### config.mk
export PLATFORM = ihp-sg13g2
export DESIGN_NAME = fetcher_stride
export DESIGN_NICKNAME = d
export VERILOG_FILES = /design/src/rtl/fetcher_stride.sv
export SDC_FILE = /design/constraint.sdc
export NUM_CORES = 1
export LEC_CHECK = 0
export ABC_AREA = 1
export BUFFER_PORTS_ARGS = -buffer_cell sg13g2_buf_2
export CAP_MARGIN = 20
export CORE_MARGIN = 18
export CORE_UTILIZATION = 25
export DETAILED_ROUTE_END_ITERATION = 8
export PLACE_DENSITY = 0.43
export RECOVER_POWER = 100
export SLEW_MARGIN = 20
export SYNTH_ARGS = -nofsm -noshare
export SYNTH_HDL_FRONTEND = slang
export SYNTH_SLANG_ARGS = --single-unit
### constraint.sdc
create_clock -name clk_i -period 2.85 [get_ports clk_i]
set_input_delay 0.1425 -clock clk_i [delete_from_list [all_inputs] [get_ports clk_i]]
set_output_delay 0.1425 -clock clk_i [all_outputs]
set_load 0.005 [all_outputs]
### src/rtl/fetcher_stride.sv
// Scanline fetcher: bus master that copies one framebuffer line per HSYNC
// into the line buffer, with pitch, per-line repeat and backpressure.
module fetcher_stride #(
    parameter int AW = 23,
    parameter int LW = 10,
    parameter int RW = 2
) (
    input  logic          clk_i,
    input  logic          reset_i,
    input  logic          hsync_i,
    input  logic          vsync_i,
    input  logic          den_i,
    input  logic [AW-1:0] fb_adr_i,
    input  logic [AW-1:0] stride_i,
    input  logic [LW-1:0] line_len_i,
    input  logic [RW-1:0] rep_i,
    input  logic          s_ready_i,
    output logic          s_we_o,
    output logic          s_last_o,
    output logic          ovr_o,
    input  logic          ack_i,
    output logic [AW-1:0] adr_o,
    output logic          cyc_o,
    output logic          stb_o
);

    typedef enum logic {
        IDLE  = 1'b0,
        FETCH = 1'b1
    } state_t;

    state_t        state_q, state_d;
    logic [AW-1:0] adr_q, adr_d;
    logic [AW-1:0] line_adr_q, line_adr_d;
    logic [LW-1:0] word_cnt_q, word_cnt_d;
    logic [RW-1:0] rep_cnt_q, rep_cnt_d;
    logic          hs_q;
    logic          ovr_q, ovr_d;
    logic          start;
    logic          beat;
    logic          last;

    assign start    = hsync_i & ~hs_q;
    assign cyc_o    = (state_q == FETCH);
    assign stb_o    = cyc_o & s_ready_i;
    assign beat     = stb_o & ack_i;
    assign last     = beat & (word_cnt_q == LW'(1));
    assign s_we_o   = beat;
    assign s_last_o = last;
    assign adr_o    = adr_q;
    assign ovr_o    = ovr_q;

    always_comb begin
        state_d    = state_q;
        adr_d      = adr_q;
        line_adr_d = line_adr_q;
        word_cnt_d = word_cnt_q;
        rep_cnt_d  = rep_cnt_q;
        ovr_d      = ovr_q;
        if (vsync_i) begin
            state_d    = IDLE;
            adr_d      = fb_adr_i;
            line_adr_d = fb_adr_i;
            word_cnt_d = '0;
            rep_cnt_d  = '0;
            ovr_d      = 1'b0;
        end else begin
            unique case (state_q)
                IDLE: begin
                    if (start && den_i && (line_len_i != '0)) begin
                        state_d    = FETCH;
                        adr_d      = line_adr_q;
                        word_cnt_d = line_len_i;
                    end
                end
                FETCH: begin
                    // A new line request while still busy means the
                    // previous line missed its slot.
                    if (start)
                        ovr_d = 1'b1;
                    if (beat) begin
                        adr_d      = adr_q + AW'(1);
                        word_cnt_d = word_cnt_q - LW'(1);
                    end
                    if (last) begin
                        state_d = IDLE;
                        if (rep_cnt_q == rep_i) begin
                            rep_cnt_d  = '0;
                            line_adr_d = line_adr_q + stride_i;
                        end else begin
                            rep_cnt_d  = rep_cnt_q + RW'(1);
                        end
                    end
                end
                default: state_d = IDLE;
            endcase
        end
    end

    always_ff @(posedge clk_i or posedge reset_i) begin
        if (reset_i) begin
            state_q    <= IDLE;
            adr_q      <= '0;
            line_adr_q <= '0;
            word_cnt_q <= '0;
            rep_cnt_q  <= '0;
            hs_q       <= 1'b0;
            ovr_q      <= 1'b0;
        end else begin
            state_q    <= state_d;
            adr_q      <= adr_d;
            line_adr_q <= line_adr_d;
            word_cnt_q <= word_cnt_d;
            rep_cnt_q  <= rep_cnt_d;
            hs_q       <= hsync_i;
            ovr_q      <= ovr_d;
        end
    end

endmodule
==> results of run 1 <==
registers in the layout, indices dropped and copies added, names as in the netlist:
register,cells
adr_o,23
line_adr_q,23
word_cnt_q,10
rep_cnt_q,2
cyc_o,1
hs_q,1
ovr_o,1
final cells by class:
type	count	area (um^2)	area share
multi-input cells	411	3950	0.417
repair buffers	138	1150	0.121
inverters	110	633	0.0667
flip-flops and latches	61	2990	0.315
clock inverters	3	16.3	0.00172
clock buffers	17	749	0.0790
timing repair:
item,CTS,global route
endpoints found under the hold margin,1,3
setup buffers,0,0
resized for setup,0,0
hold buffers,1,3
worst max path at each step:
stage	startpoint	to	depth (start not counted)
floorplan	adr_o[0]	adr_o[22]	43
global placement	adr_o[1]	adr_o[22]	43
detailed placement	adr_o[1]	adr_o[22]	43
CTS	adr_o[1]	adr_o[22]	43
global route	adr_o[0]	adr_o[22]	43
finish	adr_o[0]	adr_o[22]	43
worst reg2reg max path: cells and delay by family, from the launching register on:
family                 cells  stage delay [ps]
AOI/OAI and AO/OA          3              180
buffers and inverters     19              790
and+or+nand+nor           21             1210
DFF                        1              210
cells in the mapped netlist (2+ instances only):
library cell / instances
sg13g2_a21o_1: 3
sg13g2_nor2_1: 19
sg13g2_dfrbpq_1: 61
sg13g2_xnor2_1: 4
sg13g2_nor2_2: 20
sg13g2_nand2_2: 15
sg13g2_a22oi_1: 49
sg13g2_inv_1: 91
sg13g2_nand2b_2: 4
sg13g2_buf_1: 24
sg13g2_nand3b_1: 13
sg13g2_inv_2: 19
sg13g2_nor4_1: 3
sg13g2_a221oi_1: 23
sg13g2_o21ai_1: 25
sg13g2_nor3_1: 2
sg13g2_nand2_1: 96
sg13g2_a21oi_1: 56
sg13g2_xor2_1: 6
sg13g2_nand2b_1: 24
sg13g2_nand3_1: 40
sg13g2_nor2b_1: 2
power by group through the flow:
stage	clock network, uW	logic, uW	registers [uW]
6_report	1170	670	1440
5_1_grt	1240	769	1450
4_1_cts	1190	694	1440
3_5_place_dp	0	690	1450
3_3_place_gp	0	685	1450
2_1_floorplan	0	482	1430
through the flow:
| step | setup WS [ps] | std cells | hold WS, ps |
|---|---|---|---|
| 2_1_floorplan | 579 | 608 | 175 |
| 3_3_place_gp | 363 | 716 | 253 |
| 3_5_place_dp | 299 | 716 | 254 |
| 4_1_cts | 295 | 737 | 46.6 |
| 5_1_grt | 9.46 | 740 | 1.06 |
| 6_report | 282 | 740 | 63.3 |
per-layer routing:
metal	global-route usage	up-vias	wire (um)
Metal2	0.141	1958	10400
Metal4	0.000687	0	229
Metal3	0.0987	36	8880
Metal5	0	-	0
Metal1	-	2345	-
cells by family after synthesis:
| family | share of synthesized area |
|---|---|
| multiplexers | 0.00233 |
| XOR/XNOR | 0.0187 |
| AND/OR/NAND/NOR | 0.276 |
| flip-flops | 0.384 |
| buffers and inverters | 0.107 |
| AO/OA/AOI/OAI | 0.212 |
==> out/summary.txt, run 1 <==
GRT
-------------------------------------------------------------------------------------------
Number of global-route vias before repair                                              4538
Remaining global-route overflow                                                           0
Global-route wire length before repair                                             30000 um
Pin count of the biggest net entering global routing                                     17
GRT Resource Usage Total                                                             0.0590
Number of antenna violations at the first check in global routing                         0

SETUP PATH
-------------------------------------------------------------------------------------------
Reg-to-Reg Start                                                                   adr_o[0]
Worst Path Max Fanout                                                                     4
Arrival time reported for the critical path endpoint                                2740 ps
Crit path top cell by count                                                    sg13g2_nor2_2
Reg2Reg Capture Point                                                             adr_o[22]
Crit path launch type                                                              register
R2R setup slack                                                                      280 ps
Crit-path slowest cell                                                         sg13g2_dfrbpq_1
Sum of buffers and inverters on the critical path                                        19
Data required, critical path                                                        3020 ps
Endpoint type of the worst setup path                                              register
R2R depth                                                                                43
CP delay by family, top                                                        simple AND/OR/NAND/NOR gates
Critical Setup Path Class                                                           reg2reg
Crit-path max cell delay                                                             210 ps

FINISH
-------------------------------------------------------------------------------------------
Ratio of cells with drive above 1 in the final layout                                 0.184
Area overhead of the layout relative to synthesis                                     21.9%
Number of nets at the end of the flow                                                   804
Most common library cell in the layout ignoring fill and taps                  sg13g2_nand2_1
N_diodes                                                                                  0
Cell area after layout                                                         0.00949 mm^2
Final Util                                                                            0.310
Fill cell instance count of the final layout                                           2141
Highest-count cells in the layout ignoring fill and taps                       99 x sg13g2_nand2_1, 94 x sg13g2_inv_1, 72 x sg13g2_buf_1

DRT
-------------------------------------------------------------------------------------------
Remaining antenna violation count                                                         0
Total wire length after detailed routing                                           19500 um
Average wire length per cell after detail routing                                   26.3 um
Vias per Instance                                                                      5.86
Via count                                                                              4339
Number of design-rule violations left by the first detailed-router iteration            151
Remaining design rule violation count                                                     0
DR pass1 iterations                                                                       4

FLOORPLAN
-------------------------------------------------------------------------------------------
Core box area                                                                   0.0306 mm^2
Row cnt                                                                                  46
Boundary pin count                                                                       93
Effective utilization at floorplan                                                    0.254
Die footprint                                                                   0.0451 mm^2
Floorplan die height                                                                 212 um
Well Taps                                                                                 0
Die Width                                                                            212 um

CLOCK TREE
-------------------------------------------------------------------------------------------
Maximum buffer depth of the clock tree                                                    2
Clock edge transition at the registers on the reported setup and hold paths           30 ps
H-tree levels                                                                             4
Inserted Clock Buffers                                                                   17
Buffer cell driving the clock tree root                                        sg13g2_buf_8
Clock tree from TritonCTS                                                             built
Clock latency reported for the late side of the worst-skew pair                      310 ps
Number of sinks driven by the clock tree                                                 61

POWER AND IR DROP
-------------------------------------------------------------------------------------------
Pleak                                                                               1.36 uW
Worst VDD drop                                                                      5900 uV
Net switching component of the power                                                 802 uW
Power density over cell area                                                    345 mW/mm^2
Proportion of power drawn by combinational gates                                      0.204
Internal power consumption                                                          2470 uW
Total power                                                                         3280 uW
Switching fraction of total power                                                     0.245
Clock power share                                                                     0.357
Flop pwr share                                                                        0.439

STA
-------------------------------------------------------------------------------------------
Slew at the pin closest to its max-slew limit                                        352 ps
Clock period minus final worst setup slack                                          2570 ps
Maximum achievable frequency                                                        389 MHz
Final number of hold-violating endpoints                                                  0
RSZ-0062 raised after global routing                                                  false
Max-slew violations                                                                       0
Final cycle utilization of the critical path                                          0.901
Final setup skew                                                                    25.4 ps
Final setup viols                                                                         0
Setup Total Neg Slack                                                                  0 ps
Rel. slew slack                                                                       0.859
Max-fanout violation count                                                                1

LOGIC SYNTHESIS
-------------------------------------------------------------------------------------------
Netlist area before placement                                                  0.00778 mm^2
Biggest area contributors in the synthesized netlist                           sg13g2_dfrbpq_1 38%, sg13g2_nand2_1 9.0%, sg13g2_a22oi_1 6.8%
Number of instances in the synthesized netlist                                          608
Share of Yosys cell area claimed by the top area cell type                            0.384
Post-synth top flop                                                            sg13g2_dfrbpq_1
Synth Warn #                                                                              1
Net Count, Synth                                                                        673
Share of the yosys chip area belonging to registers                                   0.384
Cell taking the most area after synthesis                                      sg13g2_dfrbpq_1
Number of storage elements in the synthesis netlist                                      61
Yosys cell types                                                                         31
Synthesized area per cell                                                         12.8 um^2

PLACED DESIGN
-------------------------------------------------------------------------------------------
Buffers added on ports                                                                   92
Instance area after placement                                                  0.00873 mm^2
Routability congestion estimate                                                       0.479
Estimated wirelength of the detail-placed design                                   16400 um

OUTCOME
-------------------------------------------------------------------------------------------
Failing checks                                                                 max-fanout violations
Result of the run                                                              finished, violations left

WORST HOLD PATH
-------------------------------------------------------------------------------------------
Tightest Hold Check Type                                                             in2reg
Cells on Worst Hold Path                                                                  3
Start point of the worst hold path                                             line_len_i[1]
Sink of the worst hold path                                                    word_cnt_q[1]

JOB
-------------------------------------------------------------------------------------------
Max-cap violations                                                                        0

Power figures use the tool's default switching activity.
==> run 2, diff against run 1 <==
--- a/config.mk
+++ b/config.mk
@@ -12,7 +12,6 @@
 export CORE_UTILIZATION = 25
 export DETAILED_ROUTE_END_ITERATION = 8
 export PLACE_DENSITY = 0.43
-export RECOVER_POWER = 100
 export SLEW_MARGIN = 20
 export SYNTH_ARGS = -nofsm -noshare
 export SYNTH_HDL_FRONTEND = slang
==> constraint.sdc (replaced) <==
create_clock -name clk_i -period 3.2 [get_ports clk_i]
set_input_delay 0.16 -clock clk_i [delete_from_list [all_inputs] [get_ports clk_i]]
set_output_delay 0.16 -clock clk_i [all_outputs]
set_load 0.005 [all_outputs]
==> run 2 against run 1 <==
Net effect:
- clock power fell by 11%
- largest power group unchanged
- maximum frequency increased by 0.10%
- the run still ends with max-fanout violations unresolved
- critical path type unchanged
- clock-buffer cell count did not move
- total power is 10% lower
- sequential cell count did not move
- cell count decreased by 0.54%
- critical path depth unchanged
- critical endpoint unchanged
- largest cell class unchanged
- global-route usage hardly changed
- clock skew shrank 17 ps
==> out/summary.txt, run 2 (synthesis gave the netlist of run 1 again) <==
GRT
-------------------------------------------------------------------------------------------
Pin count of the biggest net entering global routing                                     17
Number of global-route vias before repair                                              4526
GRT Resource Usage Total                                                             0.0587
Number of antenna violations at the first check in global routing                         0
Global-route wire length before repair                                             29800 um
Remaining global-route overflow                                                           0

FLOORPLAN
-------------------------------------------------------------------------------------------
Die Width                                                                            212 um
Effective utilization at floorplan                                                    0.254
Core box area                                                                   0.0306 mm^2
Well Taps                                                                                 0
Floorplan die height                                                                 212 um
Row cnt                                                                                  46
Die footprint                                                                   0.0451 mm^2
Boundary pin count                                                                       93

CLOCK TREE
-------------------------------------------------------------------------------------------
Clock edge transition at the registers on the reported setup and hold paths           30 ps
Post-CTS Repair Setup Buffers                                                             0
Clock tree from TritonCTS                                                             built
Clock latency reported for the late side of the worst-skew pair                      300 ps
Inserted Clock Buffers                                                                   17
Maximum buffer depth of the clock tree                                                    2
Number of sinks driven by the clock tree                                                 61
Buffer cell driving the clock tree root                                        sg13g2_buf_8
CTS-repair resized insts                                                                  0
H-tree levels                                                                             4

PLACED DESIGN
-------------------------------------------------------------------------------------------
Routability congestion estimate                                                       0.475
Instance area after placement                                                  0.00872 mm^2
Count of placed standard cells including taps                                           715
Estimated wirelength of the detail-placed design                                   16200 um
Buffers added on ports                                                                   92

POWER AND IR DROP
-------------------------------------------------------------------------------------------
Worst VDD drop                                                                      9550 uV
Power density over cell area                                                    309 mW/mm^2
Pleak                                                                               1.36 uW

FINISH
-------------------------------------------------------------------------------------------
Final instance count without filler cells                                               736
N_diodes                                                                                  0
Ratio of cells with drive above 1 in the final layout                                 0.230
Most common library cell in the layout ignoring fill and taps                  sg13g2_nand2_1
Highest-count cells in the layout ignoring fill and taps                       96 x sg13g2_nand2_1, 94 x sg13g2_inv_1, 92 x sg13g2_buf_2
Area overhead of the layout relative to synthesis                                     22.1%
Number of nets at the end of the flow                                                   800
Cell area after layout                                                         0.00950 mm^2
Fill cell instance count of the final layout                                           2129

STA
-------------------------------------------------------------------------------------------
Max-fanout violation count                                                                1
Final setup skew                                                                    8.31 ps
Rel. slew slack                                                                       0.868
Clock period minus final worst setup slack                                          2570 ps
RSZ-0062 raised after global routing                                                  false
Maximum achievable frequency                                                        390 MHz
Final cycle utilization of the critical path                                          0.802
Setup Total Neg Slack                                                                  0 ps
Final setup viols                                                                         0
Slew at the pin closest to its max-slew limit                                        332 ps
Min Hold Slack                                                                      97.5 ps
Final number of hold-violating endpoints                                                  0
Max-slew violations                                                                       0

DRT
-------------------------------------------------------------------------------------------
Total wire length after detailed routing                                           19600 um
Via count                                                                              4415
Vias per Instance                                                                      6.00
DR pass1 iterations                                                                       4
Average wire length per cell after detail routing                                   26.6 um
Number of design-rule violations left by the first detailed-router iteration            235
Remaining design rule violation count                                                     0
Remaining antenna violation count                                                         0

WORST HOLD PATH
-------------------------------------------------------------------------------------------
Cells on Worst Hold Path                                                                  3
Tightest Hold Check Type                                                             in2reg

SETUP PATH
-------------------------------------------------------------------------------------------
Critical Setup Path Class                                                           reg2reg
Crit path top cell by count                                                    sg13g2_nor2_2
Data required, critical path                                                        3360 ps
Crit path launch type                                                              register
Worst Path Max Fanout                                                                     4
Crit-path slowest cell                                                         sg13g2_dfrbpq_1
Crit-path max cell delay                                                             210 ps
Endpoint type of the worst setup path                                              register
Arrival time reported for the critical path endpoint                                2730 ps
R2R depth                                                                                43

OUTCOME
-------------------------------------------------------------------------------------------
Failing checks                                                                 max-fanout violations
Result of the run                                                              finished, violations left

JOB
-------------------------------------------------------------------------------------------
Max-cap violations                                                                        0

==> run 2: path summary, 6_finish.rpt <==
check	start	endpoint	slack [ps]
max reg2reg	adr_o[0]	adr_o[22]	630
min reg2reg	ovr_o	ovr_o	290
max in group asynchronous	reset_i	line_adr_q[20]	2400
min	fb_adr_i[21]	line_adr_q[21]	100
max	adr_o[0]	adr_o[22]	630
min in group asynchronous	reset_i	adr_o[11]	250
==> run 2: routing by layer <==
metal	vias to the layer above	track usage	wire [um]
Metal1	2332	-	-
Metal2	2036	0.141	10300
Metal3	47	0.0977	9040
Metal4	0	0	237
Metal5	-	0	0
==> run 2: critical path, delay by kind of cell, from the launching register on <==
| family | cells | cell delay, ps |
|---|---|---|
| AOI/OAI and AO/OA | 3 | 190 |
| buffers and inverters | 19 | 790 |
| DFF | 1 | 210 |
| and+or+nand+nor | 21 | 1200 |
==> run 2: layout make-up <==
cell class              instances  area, um^2  share of cell area
repair buffers                134        1150               0.121
flip-flops and latches         61        2990               0.315
multi-input cells             411        3960               0.417
inverters                     110         633              0.0667
clock inverters                 3        16.3             0.00172
clock buffers                  17         749              0.0789
==> run 2: through the flow <==
step | util | power, uW | worst slack (ps)
detailed placement | 0.285 | 1900 | 649
floorplan | - | 1700 | 929
finish | 0.310 | 2930 | 635
CTS | 0.310 | 2960 | 638
global placement | 0.285 | 1900 | 711
global route | 0.310 | 3080 | 324
==> run 2: repair_timing <==
item | in CTS | in global routing
hold endpoints to repair | 1 | 0
hold buffers | 1 | 0
setup endpoints to repair | 0 | 0
==> run 2: report_power, final <==
part           switching, uW  internal, uW
clock network            292           749
logic                    355           254
registers               72.4          1210
==> run 3, diff against run 2 <==
==> constraint.sdc (replaced) <==
create_clock -name clk_i -period 2.65 [get_ports clk_i]
set_input_delay 0.1325 -clock clk_i [delete_from_list [all_inputs] [get_ports clk_i]]
set_output_delay 0.1325 -clock clk_i [all_outputs]
set_load 0.005 [all_outputs]
==> run 3 against run 2 <==
Net effect:
- the flow still finishes with violations (max-fanout violations)
- maximum frequency is 1.6% lower
- via count up 5.4%
- first-iteration DRC count decreased by 0.43%
- global-route usage barely moved
- non-clock buffer count increased by 86
- total power increased by 22%
- routed wire length grew 5.6%
- die area did not move
- register-to-register slack worse by 590 ps
- sequential cell count unchanged
- clock skew hardly changed
- sequential share of layout area is 1.9 points lower
- critical path type unchanged
- critical endpoint is now adr_o[5]
==> out/summary.txt, run 3 (synthesis gave the netlist of run 1 again) <==
POWER AND IR DROP
-------------------------------------------------------------------------------------------
Internal power consumption                                                          2700 uW
Net switching component of the power                                                 887 uW
Power density over cell area                                                    354 mW/mm^2
Pleak                                                                               1.32 uW
Clock power share                                                                     0.351
Worst VDD drop                                                                      6680 uV
Switching fraction of total power                                                     0.247
Total power                                                                         3590 uW
Flop pwr share                                                                        0.432
Proportion of power drawn by combinational gates                                      0.216

PLACED DESIGN
-------------------------------------------------------------------------------------------
Buffers added on ports                                                                   92
Routability congestion estimate                                                       0.476
Estimated wirelength of the detail-placed design                                   16400 um

DRT
-------------------------------------------------------------------------------------------
Average wire length per cell after detail routing                                   25.2 um
DR pass1 iterations                                                                       4
Remaining design rule violation count                                                     0
Number of design-rule violations left by the first detailed-router iteration            234
Via count                                                                              4655
Total wire length after detailed routing                                           20700 um
Remaining antenna violation count                                                         0
Vias per Instance                                                                      5.66

FINISH
-------------------------------------------------------------------------------------------
Highest-count cells in the layout ignoring fill and taps                       127 x sg13g2_buf_1, 94 x sg13g2_inv_1, 94 x sg13g2_nand2_1
Ratio of cells with drive above 1 in the final layout                                 0.214
Area overhead of the layout relative to synthesis                                     30.3%
N_diodes                                                                                  0
Most common library cell in the layout ignoring fill and taps                  sg13g2_buf_1
Fill cell instance count of the final layout                                           2111
Number of nets at the end of the flow                                                   886

GRT
-------------------------------------------------------------------------------------------
Number of antenna violations at the first check in global routing                         0
Remaining global-route overflow                                                           0
GRT Resource Usage Total                                                             0.0588
Pin count of the biggest net entering global routing                                     17
Global-route wire length before repair                                             29800 um
Number of global-route vias before repair                                              4440

STA
-------------------------------------------------------------------------------------------
Clock period minus final worst setup slack                                          2610 ps
Max-fanout violation count                                                                1
Max-slew violations                                                                       0
Rel. slew slack                                                                       0.868
Final setup viols                                                                         0
Min Hold Slack                                                                      66.3 ps
Final cycle utilization of the critical path                                          0.984
Final setup skew                                                                    7.85 ps
Final number of hold-violating endpoints                                                  0
Maximum achievable frequency                                                        384 MHz
Slew at the pin closest to its max-slew limit                                        330 ps
RSZ-0062 raised after global routing                                                   true

CLOCK TREE
-------------------------------------------------------------------------------------------
H-tree levels                                                                             4
Clock latency reported for the late side of the worst-skew pair                      300 ps
Clock edge transition at the registers on the reported setup and hold paths           30 ps
Clock tree from TritonCTS                                                             built
Number of sinks driven by the clock tree                                                 61
Maximum buffer depth of the clock tree                                                    2
Inserted Clock Buffers                                                                   17
Buffer cell driving the clock tree root                                        sg13g2_buf_8

SETUP PATH
-------------------------------------------------------------------------------------------
Endpoint type of the worst setup path                                              register
Critical Setup Path Class                                                           reg2reg
Worst Path Max Fanout                                                                     3
R2R depth                                                                                36
R2R setup slack                                                                       40 ps
Sum of buffers and inverters on the critical path                                        28
Reg-to-Reg Start                                                                   adr_o[0]
Reg2Reg Capture Point                                                              adr_o[5]
Crit-path slowest cell                                                         sg13g2_dfrbpq_2
Crit path launch type                                                              register
CP delay by family, top                                                        buffers and inverters
Data required, critical path                                                        2820 ps
Arrival time reported for the critical path endpoint                                2770 ps
Crit-path max cell delay                                                             190 ps
Crit path top cell by count                                                    sg13g2_buf_1

WORST HOLD PATH
-------------------------------------------------------------------------------------------
Sink of the worst hold path                                                    word_cnt_q[8]
Tightest Hold Check Type                                                             in2reg
Start point of the worst hold path                                             line_len_i[8]
Cells on Worst Hold Path                                                                  3

FLOORPLAN
-------------------------------------------------------------------------------------------
Boundary pin count                                                                       93
Die footprint                                                                   0.0451 mm^2
Die Width                                                                            212 um
Core box area                                                                   0.0306 mm^2
Effective utilization at floorplan                                                    0.254
Well Taps                                                                                 0
Row cnt                                                                                  46
Floorplan die height                                                                 212 um

JOB
-------------------------------------------------------------------------------------------
Max-cap violations                                                                        0

OUTCOME
-------------------------------------------------------------------------------------------
Result of the run                                                              finished, violations left
Failing checks                                                                 max-fanout violations

==> run 3: how the worst max path moves through the flow <==
stage	from	end	slack, ps	cells after the start
floorplan	adr_o[0]	adr_o[22]	380	43
global placement	adr_o[0]	adr_o[22]	160	43
detailed placement	adr_o[0]	adr_o[22]	100	43
CTS	adr_o[0]	adr_o[22]	90	43
global route	adr_o[1]	adr_o[5]	-220	36
finish	adr_o[0]	adr_o[5]	40	36
==> run 3: area by class of cell <==
type	count	area (um^2)	area share
clock buffers	17	749	0.0739
clock inverters	3	16.3	0.00161
inverters	110	633	0.0624
multi-input cells	411	3980	0.392
flip-flops and latches	61	3000	0.295
repair buffers	220	1770	0.175
==> run 3: what timing repair did <==
item	4_1_cts	5_1_grt
hold buffers	1	0
gates resized for setup	0	7
setup endpoints to repair	0	4
setup buffers	0	85
hold endpoints to repair	1	0
==> run 3: stage by stage <==
step | cell area, um^2 | util | setup TNS [ps] | cells | worst slack (ps)
floorplan | 7780 | - | 0 | 608 | 379
global placement | 8730 | 0.285 | 0 | 716 | 165
detailed placement | 8730 | 0.285 | 0 | 716 | 103
CTS | 9510 | 0.310 | 0 | 737 | 88.9
global route | 10100 | 0.331 | -629 | 822 | -222
finish | 10100 | 0.331 | 0 | 822 | 42.8
==> run 3: power by group through the flow <==
stage	Sequential, uW	Clock, uW	Combinational (uW)
after floorplan	1540	0	518
after global placement	1560	0	738
after detailed placement	1560	0	742
after CTS	1550	1280	746
after global routing	1570	1320	880
final	1550	1260	776
==> run 3: worst reg2reg max path: cells and delay by family, from the launching register on <==
kind | cells | stage delay (ps)
and+or+nand+nor | 5 | 360
DFF | 1 | 190
buffers and inverters | 28 | 1750
AOI/OAI and AO/OA | 3 | 190
==> run 3: per-layer routing <==
metal | up-vias | GRT usage | routed length (um)
Metal5 | - | 0 | 0
Metal2 | 2083 | 0.143 | 11300
Metal3 | 59 | 0.0964 | 9070
Metal1 | 2513 | - | -
Metal4 | 0 | 0.000589 | 302
